==> config.mk <==
export PLATFORM = asap7
export DESIGN_NAME = panel_cmd_sequencer_flat
export DESIGN_NICKNAME = d
export VERILOG_FILES = /design/src/rtl/panel_cmd_sequencer_if.sv /design/src/rtl/panel_cmd_sequencer.sv /design/src/flat_wrapper.sv
export SDC_FILE = /design/constraint.sdc
export NUM_CORES = 1
export LEC_CHECK = 0
export ABC_AREA = 1
export BUFFER_PORTS_ARGS = -buffer_cell BUFx2_ASAP7_75t_R
export CORE_UTILIZATION = 52
export CORNER = BC
export DETAILED_ROUTE_END_ITERATION = 8
export MAX_ROUTING_LAYER = M5
export PLACE_DENSITY = 0.75
export SYNTH_ARGS = -nofsm -noshare
export SYNTH_HDL_FRONTEND = slang
export SYNTH_SLANG_ARGS = --single-unit
==> constraint.sdc <==
# times in ps, capacitances in fF
create_clock -name clk -period 370 [get_ports clk]
set_input_delay 55.5 -clock clk [delete_from_list [all_inputs] [get_ports clk]]
set_output_delay 55.5 -clock clk [all_outputs]
set_load 1 [all_outputs]
==> src/rtl/panel_cmd_sequencer_if.sv <==
// rtl/panel_cmd_sequencer_if.sv - momentary command valid/ready handshake to the panel controller
interface panel_cmd_sequencer_if;
  logic       cmd_valid;
  logic [3:0] cmd_code;
  logic       cmd_ready;

  modport master (output cmd_valid, output cmd_code, input cmd_ready);
  modport slave  (input cmd_valid, input cmd_code, output cmd_ready);
endinterface

==> src/rtl/panel_cmd_sequencer.sv <==
// rtl/panel_cmd_sequencer.sv - cursor actions to latched switches and held momentary command pulses
module panel_cmd_sequencer #(
  parameter int                           SWITCHES_ST_COUNT  = 18,
  parameter int                           SWITCHES_MAX_INDEX = 24,
  parameter int                           MIN_HOLD           = 16,
  parameter logic [SWITCHES_ST_COUNT-1:0] SW_RESET           = '0
) (
  input  logic                          clk,
  input  logic                          reset_n,
  input  logic [4:0]                    cursor_index,
  input  logic [1:0]                    cursor_action,
  output logic [SWITCHES_ST_COUNT-1:0]  switches,
  panel_cmd_sequencer_if.master         cmd,
  output logic [SWITCHES_MAX_INDEX-SWITCHES_ST_COUNT:0] mom_up,
  output logic [SWITCHES_MAX_INDEX-SWITCHES_ST_COUNT:0] mom_dn,
  output logic                          busy,
  output logic                          cmd_dropped
);
  localparam int         MOM_N = SWITCHES_MAX_INDEX - SWITCHES_ST_COUNT + 1;
  localparam int         CW    = (MIN_HOLD > 1) ? $clog2(MIN_HOLD) : 1;
  localparam logic [4:0] ST5   = 5'(SWITCHES_ST_COUNT);
  localparam logic [4:0] MAX5  = 5'(SWITCHES_MAX_INDEX);

  typedef enum logic [1:0] {S_IDLE, S_REQ, S_HOLD} state_t;

  state_t                          r_state;
  logic [1:0]                      r_prev_action;
  logic [SWITCHES_ST_COUNT-1:0]    r_sw;
  logic                            r_cmd_valid;
  logic [3:0]                      r_cmd_code;
  logic                            r_pend_vld;
  logic [3:0]                      r_pend_code;
  logic [CW-1:0]                   r_cnt;
  logic [MOM_N-1:0]                r_mom_up;
  logic [MOM_N-1:0]                r_mom_dn;
  logic                            r_dropped;

  logic                            w_event;
  logic                            w_is_tog;
  logic                            w_new_cmd;
  logic [3:0]                      w_new_code;
  logic                            w_hold_exit;
  logic [MOM_N-1:0]                w_mom_sel;

  // 11 is a cursor move; only a change into a real action counts as an event
  assign w_event     = (cursor_action != r_prev_action) && (cursor_action != 2'b11);
  assign w_is_tog    = w_event && (cursor_index < ST5);
  assign w_new_cmd   = w_event && (cursor_index >= ST5) && (cursor_index <= MAX5)
                       && (cursor_action != 2'b00);
  assign w_new_code  = {3'(cursor_index - ST5), cursor_action == 2'b10};
  assign w_hold_exit = (r_state == S_HOLD) && (r_cnt == '0);
  assign w_mom_sel   = MOM_N'(1) << r_cmd_code[3:1];

  always_ff @(posedge clk or negedge reset_n) begin
    if (!reset_n) begin
      r_prev_action <= 2'b11;
      r_sw          <= SW_RESET;
    end else begin
      r_prev_action <= cursor_action;
      if (w_is_tog) begin
        if (cursor_action == 2'b01)
          r_sw[cursor_index] <= 1'b1;
        else if (cursor_action == 2'b00)
          r_sw[cursor_index] <= 1'b0;
      end
    end
  end

  always_ff @(posedge clk or negedge reset_n) begin
    if (!reset_n) begin
      r_state     <= S_IDLE;
      r_cmd_valid <= 1'b0;
      r_cmd_code  <= '0;
      r_pend_vld  <= 1'b0;
      r_pend_code <= '0;
      r_cnt       <= '0;
      r_mom_up    <= '0;
      r_mom_dn    <= '0;
      r_dropped   <= 1'b0;
    end else begin
      if (w_new_cmd && (r_state != S_IDLE)) begin
        if (!r_pend_vld) begin
          r_pend_vld  <= 1'b1;
          r_pend_code <= w_new_code;
        end else if (!w_hold_exit) begin
          r_dropped <= 1'b1;
        end
      end
      case (r_state)
        S_IDLE: begin
          if (r_pend_vld) begin
            r_cmd_code  <= r_pend_code;
            r_cmd_valid <= 1'b1;
            r_state     <= S_REQ;
            r_pend_vld  <= w_new_cmd;
            r_pend_code <= w_new_code;
          end else if (w_new_cmd) begin
            r_cmd_code  <= w_new_code;
            r_cmd_valid <= 1'b1;
            r_state     <= S_REQ;
          end
        end
        S_REQ: begin
          if (cmd.cmd_ready) begin
            r_cmd_valid <= 1'b0;
            r_mom_up    <= r_cmd_code[0] ? '0 : w_mom_sel;
            r_mom_dn    <= r_cmd_code[0] ? w_mom_sel : '0;
            r_cnt       <= CW'(MIN_HOLD - 1);
            r_state     <= S_HOLD;
          end
        end
        S_HOLD: begin
          if (r_cnt == '0) begin
            r_mom_up <= '0;
            r_mom_dn <= '0;
            // full slot plus a new command: issue the queued one now so the new one has a home
            if (r_pend_vld && w_new_cmd) begin
              r_cmd_code  <= r_pend_code;
              r_cmd_valid <= 1'b1;
              r_pend_code <= w_new_code;
              r_state     <= S_REQ;
            end else begin
              r_state <= S_IDLE;
            end
          end else begin
            r_cnt <= r_cnt - CW'(1);
          end
        end
        default: r_state <= S_IDLE;
      endcase
    end
  end

  assign switches      = r_sw;
  assign cmd.cmd_valid = r_cmd_valid;
  assign cmd.cmd_code  = r_cmd_code;
  assign mom_up        = r_mom_up;
  assign mom_dn        = r_mom_dn;
  assign busy          = (r_state != S_IDLE) || r_pend_vld;
  assign cmd_dropped   = r_dropped;
endmodule
==> src/flat_wrapper.sv <==
// flat-port wrapper written by rule: the top's interface ports become plain ports
module panel_cmd_sequencer_flat 
#(
  parameter int                           SWITCHES_ST_COUNT  = 18,
  parameter int                           SWITCHES_MAX_INDEX = 24,
  parameter int                           MIN_HOLD           = 16,
  parameter logic [SWITCHES_ST_COUNT-1:0] SW_RESET           = '0
)
  (clk, reset_n, cursor_index, cursor_action, switches, mom_up, mom_dn, busy, cmd_dropped, cmd_cmd_valid, cmd_cmd_code, cmd_cmd_ready);
  panel_cmd_sequencer_if cmd_i ();
  input  logic clk;
  input  logic reset_n;
  input  logic [4:0] cursor_index;
  input  logic [1:0] cursor_action;
  output logic [SWITCHES_ST_COUNT-1:0] switches;
  output logic [SWITCHES_MAX_INDEX-SWITCHES_ST_COUNT:0] mom_up;
  output logic [SWITCHES_MAX_INDEX-SWITCHES_ST_COUNT:0] mom_dn;
  output logic busy;
  output logic cmd_dropped;
  output wire logic [$bits(cmd_i.cmd_valid)-1:0] cmd_cmd_valid;
  output wire logic [$bits(cmd_i.cmd_code)-1:0] cmd_cmd_code;
  input wire logic [$bits(cmd_i.cmd_ready)-1:0] cmd_cmd_ready;
  assign cmd_cmd_valid = cmd_i.cmd_valid;
  assign cmd_cmd_code = cmd_i.cmd_code;
  assign cmd_i.cmd_ready = cmd_cmd_ready;
  panel_cmd_sequencer #(.SWITCHES_ST_COUNT(SWITCHES_ST_COUNT), .SWITCHES_MAX_INDEX(SWITCHES_MAX_INDEX), .MIN_HOLD(MIN_HOLD), .SW_RESET(SW_RESET)) u_core (.clk(clk), .reset_n(reset_n), .cursor_index(cursor_index), .cursor_action(cursor_action), .switches(switches), .cmd(cmd_i), .mom_up(mom_up), .mom_dn(mom_dn), .busy(busy), .cmd_dropped(cmd_dropped));
endmodule
==> asap7_excerpts/config.mk <==
# Some lines of asap7/config.mk
# A value set with ?= is a default, which the design's own settings replace.
export DONT_USE_CELLS          = *x1p*_ASAP7* *xp*_ASAP7*
export DONT_USE_CELLS          += SDF* ICG*
export MIN_ROUTING_LAYER       ?= M2
export MIN_CLK_ROUTING_LAYER   ?= M4
export MAX_ROUTING_LAYER       ?= M7
==> asap7_excerpts/tech.lef <==
# Some lines of asap7/lef/asap7_tech_1x_201209.lef
LAYER M2
  TYPE ROUTING ;
  DIRECTION HORIZONTAL ;
  WIDTH 0.018 ;
  PITCH 0.045 0.036 ;
END M2
LAYER M3
  TYPE ROUTING ;
  DIRECTION VERTICAL ;
  PITCH 0.036 ;
  WIDTH 0.018 ;
END M3
LAYER M4
  TYPE ROUTING ;
  DIRECTION HORIZONTAL ;
  PITCH 0.048 ;
  WIDTH 0.024 ;
END M4
LAYER M5
  TYPE ROUTING ;
  DIRECTION VERTICAL ;
  PITCH 0.048 ;
  WIDTH 0.024 ;
END M5
LAYER M6
  TYPE ROUTING ;
  DIRECTION HORIZONTAL ;
  PITCH 0.064 ;
  WIDTH 0.032 ;
END M6
LAYER M7
  TYPE ROUTING ;
  DIRECTION VERTICAL ;
  PITCH 0.064 ;
  WIDTH 0.032 ;
  TYPE ROUTING ;
  DIRECTION VERTICAL ;
END M7
# Some lines of asap7/lef/asap7sc7p5t_28_R_1x_220121a.lef
SITE asap7sc7p5t
  CLASS CORE ;
  SIZE 0.054 BY 0.270 ;
END asap7sc7p5t
==> asap7_excerpts/setRC.tcl <==
# Some lines of asap7/setRC.tcl
# Resistance in kohm and capacitance in fF, per um of wire. Final timing uses extracted values instead.
set_layer_rc -layer M2 -resistance 4.62311E-02 -capacitance 1.84542E-01
set_layer_rc -layer M3 -resistance 3.63251E-02 -capacitance 1.53955E-01
set_layer_rc -layer M4 -resistance 2.03083E-02 -capacitance 1.89434E-01
set_layer_rc -layer M5 -resistance 1.93005E-02 -capacitance 1.71593E-01
set_layer_rc -layer M6 -resistance 1.18619E-02 -capacitance 1.76146E-01
set_layer_rc -layer M7 -resistance 1.25311E-02 -capacitance 1.47030E-01
set_wire_rc -signal -resistance 3.23151E-02 -capacitance 1.73323E-01
set_wire_rc -clock -resistance 5.13971E-02 -capacitance 1.44549E-01
==> asap7_excerpts/cells.lib <==
/* An excerpt, not the whole library; the values are those that the flow read. It holds, for a
   selection of cell families, the type with the most total area after synthesis (run 1). Some cells
   of the worst setup path after layout (run 1) are included. Some of that path's arcs have their
   delay table, with only the index points near the path's slews and loads. Further tables are
   examples, with their first few index points only. Units and nominal conditions, the same in each
   file, are given once. Other cells, attributes and tables are omitted. */
/* asap7/lib/NLDM/asap7sc7p5t_INVBUF_RVT_FF_nldm_220122.lib.gz */
library (asap7sc7p5t_INVBUF_RVT_FF_nldm_211120) {
  delay_model : table_lookup;
  capacitive_load_unit (1,ff);
  leakage_power_unit : "1pW";
  time_unit : "1ps";
  voltage_unit : "1V";
  nom_temperature : 0;
  nom_voltage : 0.77;
  operating_conditions (PVT_0P77V_0C) {
    process : 1;
    temperature : 0;
    voltage : 0.77;
  }
  lu_table_template (delay_template_7x7_x1) {
    variable_1 : input_net_transition;
    variable_2 : total_output_net_capacitance;
  }
  cell (INVx1_ASAP7_75t_R) {
    area : 0.04374;
    leakage_power () {
      value : 32.6162;
    }
    pin (Y) {
      direction : output;
      function : "!A";
      max_capacitance : 46.08;
    }
    pin (A) {
      direction : input;
      capacitance : 0.683716;
    }
  }
  cell (INVx2_ASAP7_75t_R) {
    area : 0.05832;
    pin (Y) {
      direction : output;
      function : "!A";
      max_capacitance : 92.16;
      timing () {
        related_pin : "A";
        timing_sense : negative_unate;
        timing_type : combinational;
        cell_fall (delay_template_7x7_x1) {
          index_1 ("80, 160, 320");
          index_2 ("11.52, 23.04");
          values ( \
            "35.3561, 52.8341", \
            "45.5245, 69.041", \
            "58.4144, 90.0868" \
          );
        }
      }
    }
    pin (A) {
      direction : input;
      capacitance : 1.32045;
    }
  }
}
/* asap7/lib/NLDM/asap7sc7p5t_OA_RVT_FF_nldm_211120.lib.gz */
library (asap7sc7p5t_OA_RVT_FF_nldm_211120) {
  lu_table_template (delay_template_7x7_x1) {
    variable_1 : input_net_transition;
    variable_2 : total_output_net_capacitance;
  }
  cell (OAI21x1_ASAP7_75t_R) {
    area : 0.11664;
    leakage_power () {
      value : 91.5746;
    }
    pin (Y) {
      direction : output;
      function : "(!A1 * !A2) + (!B)";
      max_capacitance : 46.08;
      timing () {
        related_pin : "A2";
        timing_sense : negative_unate;
        timing_type : combinational;
        cell_rise (delay_template_7x7_x1) {
          index_1 ("40, 80, 160");
          index_2 ("0.72, 1.44");
          values ( \
            "13.2696, 15.9262", \
            "17.2274, 20.5181", \
            "23.354, 27.4966" \
          );
        }
      }
    }
    pin (A1) {
      direction : input;
      capacitance : 1.23921;
    }
    pin (A2) {
      direction : input;
      capacitance : 1.07892;
    }
    pin (B) {
      direction : input;
      capacitance : 1.37889;
    }
  }
}
/* asap7/lib/NLDM/asap7sc7p5t_SIMPLE_RVT_FF_nldm_211120.lib.gz */
library (asap7sc7p5t_SIMPLE_RVT_FF_nldm_250407) {
  lu_table_template (delay_template_7x7) {
    variable_1 : input_net_transition;
    variable_2 : total_output_net_capacitance;
  }
  cell (NAND2x1_ASAP7_75t_R) {
    area : 0.08748;
    cell_leakage_power : 73.0228;
    leakage_power () {
      value : 73.0228;
    }
    pin (Y) {
      direction : output;
      function : "(!A) + (!B)";
      max_capacitance : 46.08;
      timing () {
        related_pin : "A";
        timing_sense : negative_unate;
        timing_type : combinational;
        cell_rise (delay_template_7x7) {
          index_1 ("40, 80");
          index_2 ("2.88, 5.76");
          values ( \
            "24.8797, 33.49", \
            "33.6571, 44.9163" \
          );
        }
      }
    }
    pin (A) {
      direction : input;
      capacitance : 1.07898;
    }
    pin (B) {
      direction : input;
      capacitance : 1.08055;
    }
  }
  cell (NOR2x1_ASAP7_75t_R) {
    area : 0.08748;
    cell_leakage_power : 45.8729;
    leakage_power () {
      value : 45.8729;
    }
    pin (Y) {
      direction : output;
      function : "(!A * !B)";
      max_capacitance : 46.08;
      timing () {
        related_pin : "B";
        timing_sense : negative_unate;
        timing_type : combinational;
        cell_rise (delay_template_7x7) {
          index_1 ("20, 40");
          index_2 ("11.52, 23.04");
          values ( \
            "38.6546, 68.128", \
            "45.1159, 74.5354" \
          );
        }
      }
    }
    pin (A) {
      direction : input;
      capacitance : 1.08944;
    }
    pin (B) {
      direction : input;
      capacitance : 1.10419;
    }
  }
  cell (NOR2x2_ASAP7_75t_R) {
    area : 0.1458;
    pin (Y) {
      direction : output;
      function : "(!A * !B)";
      max_capacitance : 92.16;
      timing () {
        related_pin : "A";
        timing_sense : negative_unate;
        timing_type : combinational;
        cell_fall (delay_template_7x7) {
          index_1 ("20, 40, 80");
          index_2 ("11.52, 23.04");
          values ( \
            "23.7455, 37.2477", \
            "29.9906, 43.7167", \
            "39.1611, 55.9979" \
          );
        }
      }
      timing () {
        related_pin : "B";
        timing_sense : negative_unate;
        timing_type : combinational;
        cell_fall (delay_template_7x7) {
          index_1 ("10, 20, 40");
          index_2 ("5.76, 11.52");
          values ( \
            "12.7118, 19.545", \
            "15.7468, 22.679", \
            "20.1329, 28.7236" \
          );
        }
      }
    }
    pin (A) {
      direction : input;
      capacitance : 2.10831;
    }
    pin (B) {
      direction : input;
      capacitance : 2.22658;
    }
  }
}
/* asap7/lib/NLDM/asap7sc7p5t_SEQ_RVT_FF_nldm_220123.lib */
library (asap7sc7p5t_SEQ_RVT_FF_nldm_220123) {
  lu_table_template (delay_template_7x7) {
    variable_1 : input_net_transition;
    variable_2 : total_output_net_capacitance;
  }
  power_lut_template (passive_power_template_7x1) {
    variable_1 : input_transition_time;
  }
  cell (DFFASRHQNx1_ASAP7_75t_R) {
    area : 0.37908;
    leakage_power () {
      value : 190.671;
    }
    pin (QN) {
      direction : output;
      function : "IQN";
      max_capacitance : 46.08;
      timing () {
        related_pin : "CLK";
        timing_sense : non_unate;
        timing_type : rising_edge;
        cell_rise (delay_template_7x7) {
          index_1 ("20, 40, 80");
          index_2 ("5.76, 11.52");
          values ( \
            "60.2201, 76.7139", \
            "64.1477, 80.6348", \
            "69.2883, 85.7843" \
          );
        }
      }
    }
    pin (CLK) {
      direction : input;
      capacitance : 0.503152;
      internal_power () {
        when : "(!D * !RESETN * !SETN * !QN)";
        rise_power (passive_power_template_7x1) {
          index_1 ("5, 10, 20");
          values ( \
            "0.3345, 0.32966, 0.324972" \
          );
        }
      }
    }
    pin (D) {
      direction : input;
      capacitance : 0.623429;
    }
    pin (RESETN) {
      direction : input;
      capacitance : 0.802909;
    }
    pin (SETN) {
      direction : input;
      capacitance : 1.16446;
    }
    ff (IQN,IQNN) {
      clear : "!SETN";
      clocked_on : "CLK";
      next_state : "!D";
      preset : "!RESETN";
    }
  }
}
Use of the excerpt's cells after synthesis (run 1)
{ "synth_cells_by_type": {"columns": ["cell_type", "count", "total_area_um2"], "rows": [
  ["DFFASRHQNx1", 51, 19.333],
  ["OAI21x1", 56, 6.532],
  ["NAND2x1", 47, 4.112],
  ["INVx1", 62, 2.712],
  ["NOR2x1", 21, 1.837],
  ["NOR2x2", 4, 0.583],
  ["INVx2", 9, 0.525],
  ["other types (23)", 98, 11.504],
  ["all cells", 348, 47.137]
]} }

Worst setup path after layout (run 1), arc by arc
With extracted wires. A load is pins plus wire; the timer also models wire resistance, so a delay can differ from the table's value at that load.
{ "layout_path_start": {"path_kind": "register to register", "launch_clk_at_ps": 42.2} }
{ "layout_arcs": {"columns": ["cell_type", "pins", "edges", "input_wire_delay_ps", "in_slew_ps", "fanout", "load_fF", "arc_delay_ps", "out_arrival_ps"], "rows": [
  ["DFFASRHQNx1", "CLK->QN", "rise->rise", 0.0, 32.3, 6, 6.37, 64.2, 106.4],
  ["NOR2x2", "A->Y", "rise->fall", 0.4, 48.4, 23, 19.43, 39.4, 146.2],
  ["NAND2x1", "A->Y", "fall->rise", 0.8, 64.0, 2, 3.01, 30.5, 177.5],
  ["NOR2x2", "B->Y", "rise->fall", 0.3, 35.0, 5, 6.48, 19.6, 197.5],
  ["NOR2x1", "B->Y", "fall->rise", 0.3, 25.4, 15, 12.78, 41.5, 239.3],
  ["INVx2", "A->Y", "rise->fall", 3.6, 83.3, 14, 16.83, 42.6, 285.5],
  ["OAI21x1", "A2->Y", "fall->rise", 1.7, 63.1, 1, 1.00, 16.7, 304.0]
]} }
{ "layout_path_end": {"arrival_ps": 304.1, "required_time_ps": 398.9, "setup_slack_ps": 94.8} }

==> impl_metrics.ini, run 1 <==
[timing]
worst_pin_slew_ps = 175
slew_viol_final = 0
finalSetupViolCount = 0
finalClockSkew_ps = 5.00
finalCritPeriodShare_pct = 74.4
fin_crit_ps = 275
rsz0062_at_grt = no
hold_violations = 0
max_freq_ghz = 3.63
slew_headroom_pct = 45.3
hold_slack_ps = 12.8
layout_setup_ws_ps = 94.8
final.setup.tns_ps = 0

[global_routing]
grt_pass1_wl_um = 1340
track_usage_pct = 9.86
grt_max_degree = 52
grt_pass1_vias = 2903
grt.overflow.total = 0

[clock_tree]
cts_sinks = 51
clockRootBuffer = BUFx2
clockBufferDepth = 2
h-tree-depth = 2
clkLatencyLatePin_ps = 43
clk_pin_slew_ps = 34
cts_buffers = 5
postCtsSetupBuffers = 0
cts_hold_buffers = 0
cts_tree = built
post_cts_resized = 0

[logic_synthesis]
ys_warn_count = 1
yosys.cell_types.count = 30
yosysTopAreaCellShare_pct = 41.0
ys_seq_elements = 51
synth_commonest_cells = 62 x INVx1, 56 x OAI21x1, 51 x DFFASRHQNx1
yosysTopAreaCell = DFFASRHQNx1
postSynth.asyncResetShare_pct = 100
syn_area_per_cell_um2 = 0.135
synthCells = 348
syn_area_um2 = 47.1
ys.flop_type = DFFASRHQNx1
yosys.cell_count.top_type = INVx1
yosysSeqAreaShare_pct = 41.0
synth_area_leaders = DFFASRHQNx1 41%, OAI21x1 14%, NAND2x1 8.7%

[power_and_ir_drop]
peakVddDrop_v = 0.00372
power_frac_comb_pct = 49.5
switchingPower_uw = 371
power_uw = 813
p_int_uw = 442
power_leakage_uw = 0.0257
p_sw_share_pct = 45.6
power_density_nw_per_um2 = 15100
pwr-share-seq_pct = 37.1
pwr-share-clk_pct = 13.5

[worst_hold_path]
hold_class = in2reg

[route]
vias_per_cell = 6.08
m2Wirelength_um = 319
wl_per_cell_um = 1.55
dr.first_iter.drc_count = 71
m3_length_um = 389
drtPass1Iterations = 3
wl_m4_um = 53
final_antenna_net_count = 0
finalWirelength_um = 787
drc = 0
vias = 3094

[place]
io_buffer_count = 48
dp_slack_ps = 106
routabilityCongestion = 0.591
detailedPlacementHpwl_um = 620
placed_area_um2 = 53.2

[critical_path]
crit_fanout = 23
worstSetupStartpointType = register
worst_setup_path_end_kind = register
cp.required_ps = 399
arrival_ps = 304
path_class = reg2reg

[floorplan]
die_x_um = 11.5
core_area_um2 = 86.8
die-area_um2 = 133
die_h_um = 11.5
rows = 34
ios = 49
start_util_pct = 54.3

[finish]
final_net_count = 450
design_area_um2 = 53.9
nFillCells = 508
antenna_cells = 0
syn_to_final_growth_pct = 14.4
drive_above_1_share_pct = 21.5

[status]
status = complete, no violations

[flow_run]
max-cap-violations = 0
[sequential cells by signal, indices dropped and copies added (netlist names)]
register and flops:
u_core.cmd.cmd_code 4, u_core.cmd.cmd_valid 1, u_core.cmd_dropped 1, u_core.mom_dn 7, u_core.mom_up 7, u_core.r_cnt 4, u_core.r_pend_code 4, u_core.r_pend_vld 1
u_core.r_prev_action 2, u_core.r_state 2, u_core.switches 18
[cell usage in the layout (no fill, tap or decap), drive strengths merged]
cell | netlist | layout
OA21 | 6 | 6
OR4 | 14 | 14
DFFASRHQN | 51 | 51
NOR2 | 25 | 25
OAI21 | 56 | 56
AND3 | 12 | 12
NAND3 | 8 | 8
TIEHI | 1 | 51
AOI22 | 1 | 1
NAND2 | 50 | 50
BUF | 13 | 55
OR2 | 1 | 1
OR3 | 7 | 7
MAJ | 1 | 1
AO21 | 12 | 12
AND2 | 4 | 4
NOR3 | 2 | 2
INV | 71 | 72
XOR2 | 3 | 3
AND4 | 1 | 1
AOI21 | 9 | 9
[metal layers]
layer | share of wire [%] | GRT usage [%] | vias to the layer above
M1 | - | - | 1231
M2 | 41 | 18.3 | 1683
M3 | 49 | 14.7 | 147
M4 | 6.7 | 1.91 | 33
M5 | 2.9 | 2.13 | 0
M6 | 0 | - | 0
M7 | 0 | - | -
[power by group through the flow]
stage / Combinational (uW) / Clock (uW) / Sequential (uW)
6_report: 402 / 110 / 301
5_1_grt: 424 / 117 / 306
4_1_cts: 404 / 112 / 302
3_5_place_dp: 404 / 0 / 308
3_3_place_gp: 400 / 0 / 307
2_1_floorplan: 352 / 0 / 293
[cell type report]
class	instances	area, um^2	area share, %
clock buffers	7	0.671	1.24
clock inverters	1	0.0875	0.162
inverters	71	3.24	6.00
multi-input cells	212	22.9	42.5
flip-flops and latches	51	19.3	35.8
well taps	68	1.98	3.68
tie cells	51	2.23	4.14
repair buffers	48	3.50	6.49
[logic make-up (layout without fill, tap and decap cells)]
group	count (synthesis)	after routing	synth area share, %
xor+xnor	3	3	1.02
compound gates	84	84	20.0
buf+inv	84	127	10.3
flops	51	51	41.0
fa+ha+maj	1	1	0.278
other cells	1	51	0.0928
simple gates	124	124	27.3
[worst paths after layout]
kind / startpoint / end / slack, ps / depth (start not counted)
setup / recovery: u_core.r_state[1] / u_core.mom_dn[4] / 95 / 6
hold / removal: cursor_action[0] / u_core.r_prev_action[0] / 13 / 1
setup reg to reg: u_core.r_state[1] / u_core.mom_dn[4] / 95 / 6
hold reg to reg: u_core.mom_dn[0] / u_core.mom_dn[0] / 39 / 1
max in group asynchronous: reset_n / u_core.r_prev_action[1] / 271 / 1
min in group asynchronous: reset_n / u_core.r_pend_code[0] / 44 / 1
[metrics by stage]
stage / instances / utilization (%)
5_1_grt: 509 / 62.2
3_5_place_dp: 501 / 61.3
3_3_place_gp: 501 / 61.3
2_1_floorplan: 398 / -
4_1_cts: 509 / 62.2
6_report: 509 / 62.2
[worst max-delay path, cell delays in order (launching register included)]
cell         delay [ps]
DFFASRHQNx1          64
NOR2x2               39
NAND2x1              30
NOR2x2               20
NOR2x1               42
INVx2                43
OAI21x1              17
Power figures use the tool's default switching activity.
==> inputs of run 2 (changes only) <==
Settings changed: PLACE_DENSITY 0.75 to 0.77.
Clock period 370 ps to 232 ps, I/O delays scaled along.
==> impl_metrics.ini, run 2 (synthesis results as in run 1) <==
[status]
status = complete, no violations

[floorplan]
ios = 49
start_util_pct = 54.3
rows = 34
core_area_um2 = 86.8
die-area_um2 = 133
die_h_um = 11.5
die_x_um = 11.5

[place]
detailedPlacementHpwl_um = 618
io_buffer_count = 48
placed_area_um2 = 53.9
routabilityCongestion = 0.557

[finish]
antenna_cells = 0
final_net_count = 459
syn_to_final_growth_pct = 16.4
largest_reg_flops = 18
utilization_pct = 63.2
drive_above_1_share_pct = 23.3
layout_commonest_cell = INVx1
design_area_um2 = 54.9
final_cell_mix = 62 x INVx1, 56 x OAI21x1, 55 x BUFx2

[route]
wl_per_cell_um = 1.49
dr.first_iter.drc_count = 65
m2Wirelength_um = 299
m3_length_um = 388
drtPass1Iterations = 4
vias = 3090
drc = 0
final_antenna_net_count = 0
vias_per_cell = 5.97
wl_m4_um = 58
finalWirelength_um = 772

[clock_tree]
clkLatencyLatePin_ps = 43
cts_sinks = 51
postCtsSetupBuffers = 0
clk_pin_slew_ps = 36
clockRootBuffer = BUFx2
h-tree-depth = 2
cts_buffers = 5
cts_tree = built
clockBufferDepth = 2

[power_and_ir_drop]
p_sw_share_pct = 45.5
switchingPower_uw = 601
power_leakage_uw = 0.0265
pwr-share-clk_pct = 13.5
power_frac_comb_pct = 50.4
p_int_uw = 720
power_density_nw_per_um2 = 24100
pwr-share-seq_pct = 36.1
peakVddDrop_v = 0.00614
power_uw = 1320

[global_routing]
grt.overflow.total = 0
grt_max_degree = 32
track_usage_pct = 9.63
grt_pass1_vias = 2954
grt_pass1_wl_um = 1320

[timing]
worst_pin_slew_ps = 109
finalSetupViolCount = 0
finalCritPeriodShare_pct = 92.9
hold_slack_ps = 1.91
fin_crit_ps = 216
finalClockSkew_ps = 4.68
hold_violations = 0
max_freq_ghz = 4.64
rsz0062_at_grt = no
slew_headroom_pct = 66.0
final.setup.tns_ps = 0
slew_viol_final = 0

[critical_path]
arrival_ps = 245
crit_fanout = 5
path_class = reg2reg
worstSetupStartpointType = register
cp.required_ps = 262
worst_setup_path_end_kind = register

[worst_hold_path]
hold_class = in2async

[flow_run]
max-cap-violations = 0
==> run 2: cell type report <==
class,instances,area (um^2)
Fill cell,500,31.9
Multi-Input combinational cell,212,23.0
Sequential cell,51,19.3
Timing Repair Buffer,57,4.32
Inverter,71,3.25
Tie cell,51,2.23
Tap cell,68,1.98
Clock buffer,6,0.598
Clock inverter,2,0.175
==> run 2: worst paths after layout <==
path	start	end	slack, ps	depth (start not counted)
min reg2reg	u_core.switches[9]	u_core.switches[9]	38	1
min	reset_n	u_core.switches[11]	2	1
max reg2reg	u_core.r_state[0]	u_core.r_pend_code[0]	16	9
max	u_core.r_state[0]	u_core.r_pend_code[0]	16	9
max in group asynchronous	reset_n	u_core.mom_up[2]	170	2
min in group clk	cursor_action[0]	u_core.r_prev_action[0]	4	2
==> run 2: power groups by stage <==
stage               logic (uW)  registers, uW  clock network, uW
finish                     666            477                178
global route               701            484                190
CTS                        668            478                182
floorplan                  562            468                  0
detailed placement         666            486                  0
global placement           659            485                  0
==> run 2: metrics by stage <==
| step | instances | setup slack [ps] |
|---|---|---|
| floorplan | 398 | 32.4 |
| global placement | 508 | 10.7 |
| detailed placement | 508 | 6.74 |
| CTS | 518 | 7.33 |
| global route | 518 | 8.49 |
| finish | 518 | 16.4 |
==> run 2: critical path, stage by stage, from the launching register on <==
cell and delay [ps]:
DFFASRHQNx1 57, INVx2 16, NOR2x2 10, NAND2x1 18
NOR2x2 18, NAND3x1 19, AOI21x1 22, NOR2x2 20
NAND2x1 10, NAND2x1 11
==> run 2: what timing repair did <==
| item | in CTS | in global routing |
|---|---|---|
| hold buffers | 2 | 0 |
| resized for setup | 1 | 1 |
| setup endpoints to repair | 4 | 14 |
| endpoints found under the hold margin | 2 | 0 |
==> run 2: layer usage <==
| metal | up-vias | part of all wire [%] | track usage (%) |
|---|---|---|---|
| M7 | - | 0 | - |
| M6 | 0 | 0 | - |
| M5 | 0 | 3.5 | 2.19 |
| M4 | 33 | 7.5 | 1.67 |
| M3 | 161 | 50 | 14.8 |
| M2 | 1647 | 39 | 17.4 |
| M1 | 1249 | - | - |
==> inputs of run 3 (changes only) <==
Settings changed: CELL_PAD_IN_SITES_DETAIL_PLACEMENT set to 1, CELL_PAD_IN_SITES_GLOBAL_PLACEMENT set to 1, CORE_UTILIZATION 52 to 42, PLACE_DENSITY 0.77 to not set, PLACE_DENSITY_LB_ADDON set to 0.1, SETUP_SLACK_MARGIN set to 10.0.
==> impl_metrics.ini, run 3 (synthesis results as in run 1) <==
[global_routing]
grt_pass1_wl_um = 1450
grt_pass1_vias = 3064
grt_max_degree = 30
grt.overflow.total = 0
track_usage_pct = 9.05

[finish]
syn_to_final_growth_pct = 17.9
drive_above_1_share_pct = 24.3
largest_reg_flops = 18
layout_commonest_cell = INVx1
antenna_cells = 0
final_cell_mix = 62 x INVx1, 57 x BUFx2, 56 x OAI21x1
final_net_count = 465
nFillCells = 816

[timing]
hold_violations = 0
max_freq_ghz = 4.70
hold_slack_ps = 4.09
slew_viol_final = 0
slew_headroom_pct = 72.7
worst_pin_slew_ps = 87.2
finalSetupViolCount = 0
rsz0062_at_grt = no
finalClockSkew_ps = 6.71
finalCritPeriodShare_pct = 91.8
final.setup.tns_ps = 0
fin_crit_ps = 213

[route]
wl_m4_um = 31
drtPass1Iterations = 3
top_layer_used = M5
wl_per_cell_um = 1.66
m3_length_um = 438
dr.first_iter.drc_count = 36
vias_per_cell = 5.88
vias = 3129
m2Wirelength_um = 383
final_antenna_net_count = 0
finalWirelength_um = 883
drc = 0

[power_and_ir_drop]
p_sw_share_pct = 45.6
pwr-share-seq_pct = 35.4
power_density_nw_per_um2 = 24000
power_leakage_uw = 0.0269
pwr-share-clk_pct = 13.5
p_int_uw = 726
peakVddDrop_v = 0.00746
power_frac_comb_pct = 51.1
switchingPower_uw = 610

[critical_path]
cp.required_ps = 265
r2r_cells = 8
worstSetupStartpointType = register
crit_fanout = 22
timing.rr.start = u_core.r_state[0]
arrival_ps = 246
worst_setup_path_end_kind = register
r2r_end = u_core.cmd.cmd_valid
reg2reg_setup_slack_ps = 19
path_class = reg2reg

[floorplan]
core_area_um2 = 108
rows = 38
start_util_pct = 43.6
die_h_um = 12.6
die_x_um = 12.6
ios = 49
die-area_um2 = 159

[clock_tree]
clk_pin_slew_ps = 37
cts_sinks = 51
clkLatencyLatePin_ps = 46
cts_buffers = 5
clockBufferDepth = 2
cts_tree = built
h-tree-depth = 2
clockRootBuffer = BUFx2

[worst_hold_path]
min_delay_path_depth = 2
hold_class = in2reg
hp-start = cursor_action[1]
worstHoldEndpoint = u_core.r_prev_action[1]

[flow_run]
max-cap-violations = 0

[status]
status = complete, no violations

[place]
io_buffer_count = 48
detailedPlacementHpwl_um = 697
routabilityCongestion = 0.551
## run 3: per-layer routing
metal	track usage [%]	vias up
M4	1.36	33
M6	-	0
M5	2.26	0
M1	-	1261
M7	-	-
M2	16.5	1740
M3	13.8	95
## run 3: final cells by class
cell class / count / area [um^2] / area share (%)
Timing Repair Buffer: 63 / 4.81 / 8.66
Tap cell: 76 / 2.22 / 3.99
Tie cell: 51 / 2.23 / 4.01
Multi-Input combinational cell: 212 / 23.0 / 41.3
Inverter: 71 / 3.25 / 5.85
Clock inverter: 2 / 0.175 / 0.315
Clock buffer: 6 / 0.598 / 1.08
Sequential cell: 51 / 19.3 / 34.8
## run 3: timing repair
item                       CTS  global route
setup endpoints to repair   14            16
hold endpoints to repair    19             1
pin swaps                    0             1
gates resized for setup      2             0
hold buffers                 3             1
setup buffers                0             3
## run 3: worst max-delay path by stage
stage / from / end / slack (ps) / depth (start not counted)
3_3_place_gp: u_core.r_state[0] / u_core.mom_up[3] / 9 / 7
6_report: u_core.r_state[0] / u_core.cmd.cmd_valid / 19 / 8
4_1_cts: u_core.r_state[0] / u_core.r_pend_code[0] / 15 / 9
5_1_grt: u_core.r_state[0] / u_core.cmd.cmd_code[1] / 10 / 8
3_5_place_dp: u_core.r_state[0] / u_core.mom_up[1] / 4 / 7
2_1_floorplan: u_core.r_state[0] / u_core.r_pend_code[0] / 32 / 9
## run 3: stage by stage
stage	utilization, %	std cells	power (uW)	area (um^2)	setup slack, ps
after floorplan	-	398	1030	49.3	32.4
after global placement	50.1	517	1150	54.2	8.70
after detailed placement	50.1	517	1160	54.2	3.55
after CTS	51.1	528	1340	55.2	15.4
after global routing	51.4	532	1400	55.6	10.2
final	51.4	532	1340	55.6	19.0
## run 3: power by group through the flow
stage,Clock [uW],Sequential (uW),Combinational [uW]
3_5_place_dp,0,483,677
2_1_floorplan,0,468,562
3_3_place_gp,0,480,669
6_report,180,472,683
5_1_grt,195,480,721
4_1_cts,186,475,681
## run 3: critical path, cell delays in order, from the launching register on
cell and delay (ps):
DFFASRHQNx1 56, INVx2 16, NOR2x2 10, BUFx3 27
INVx1 15, AO21x2 19, NAND2x2 12, OR2x2 31
NAND2x2 13
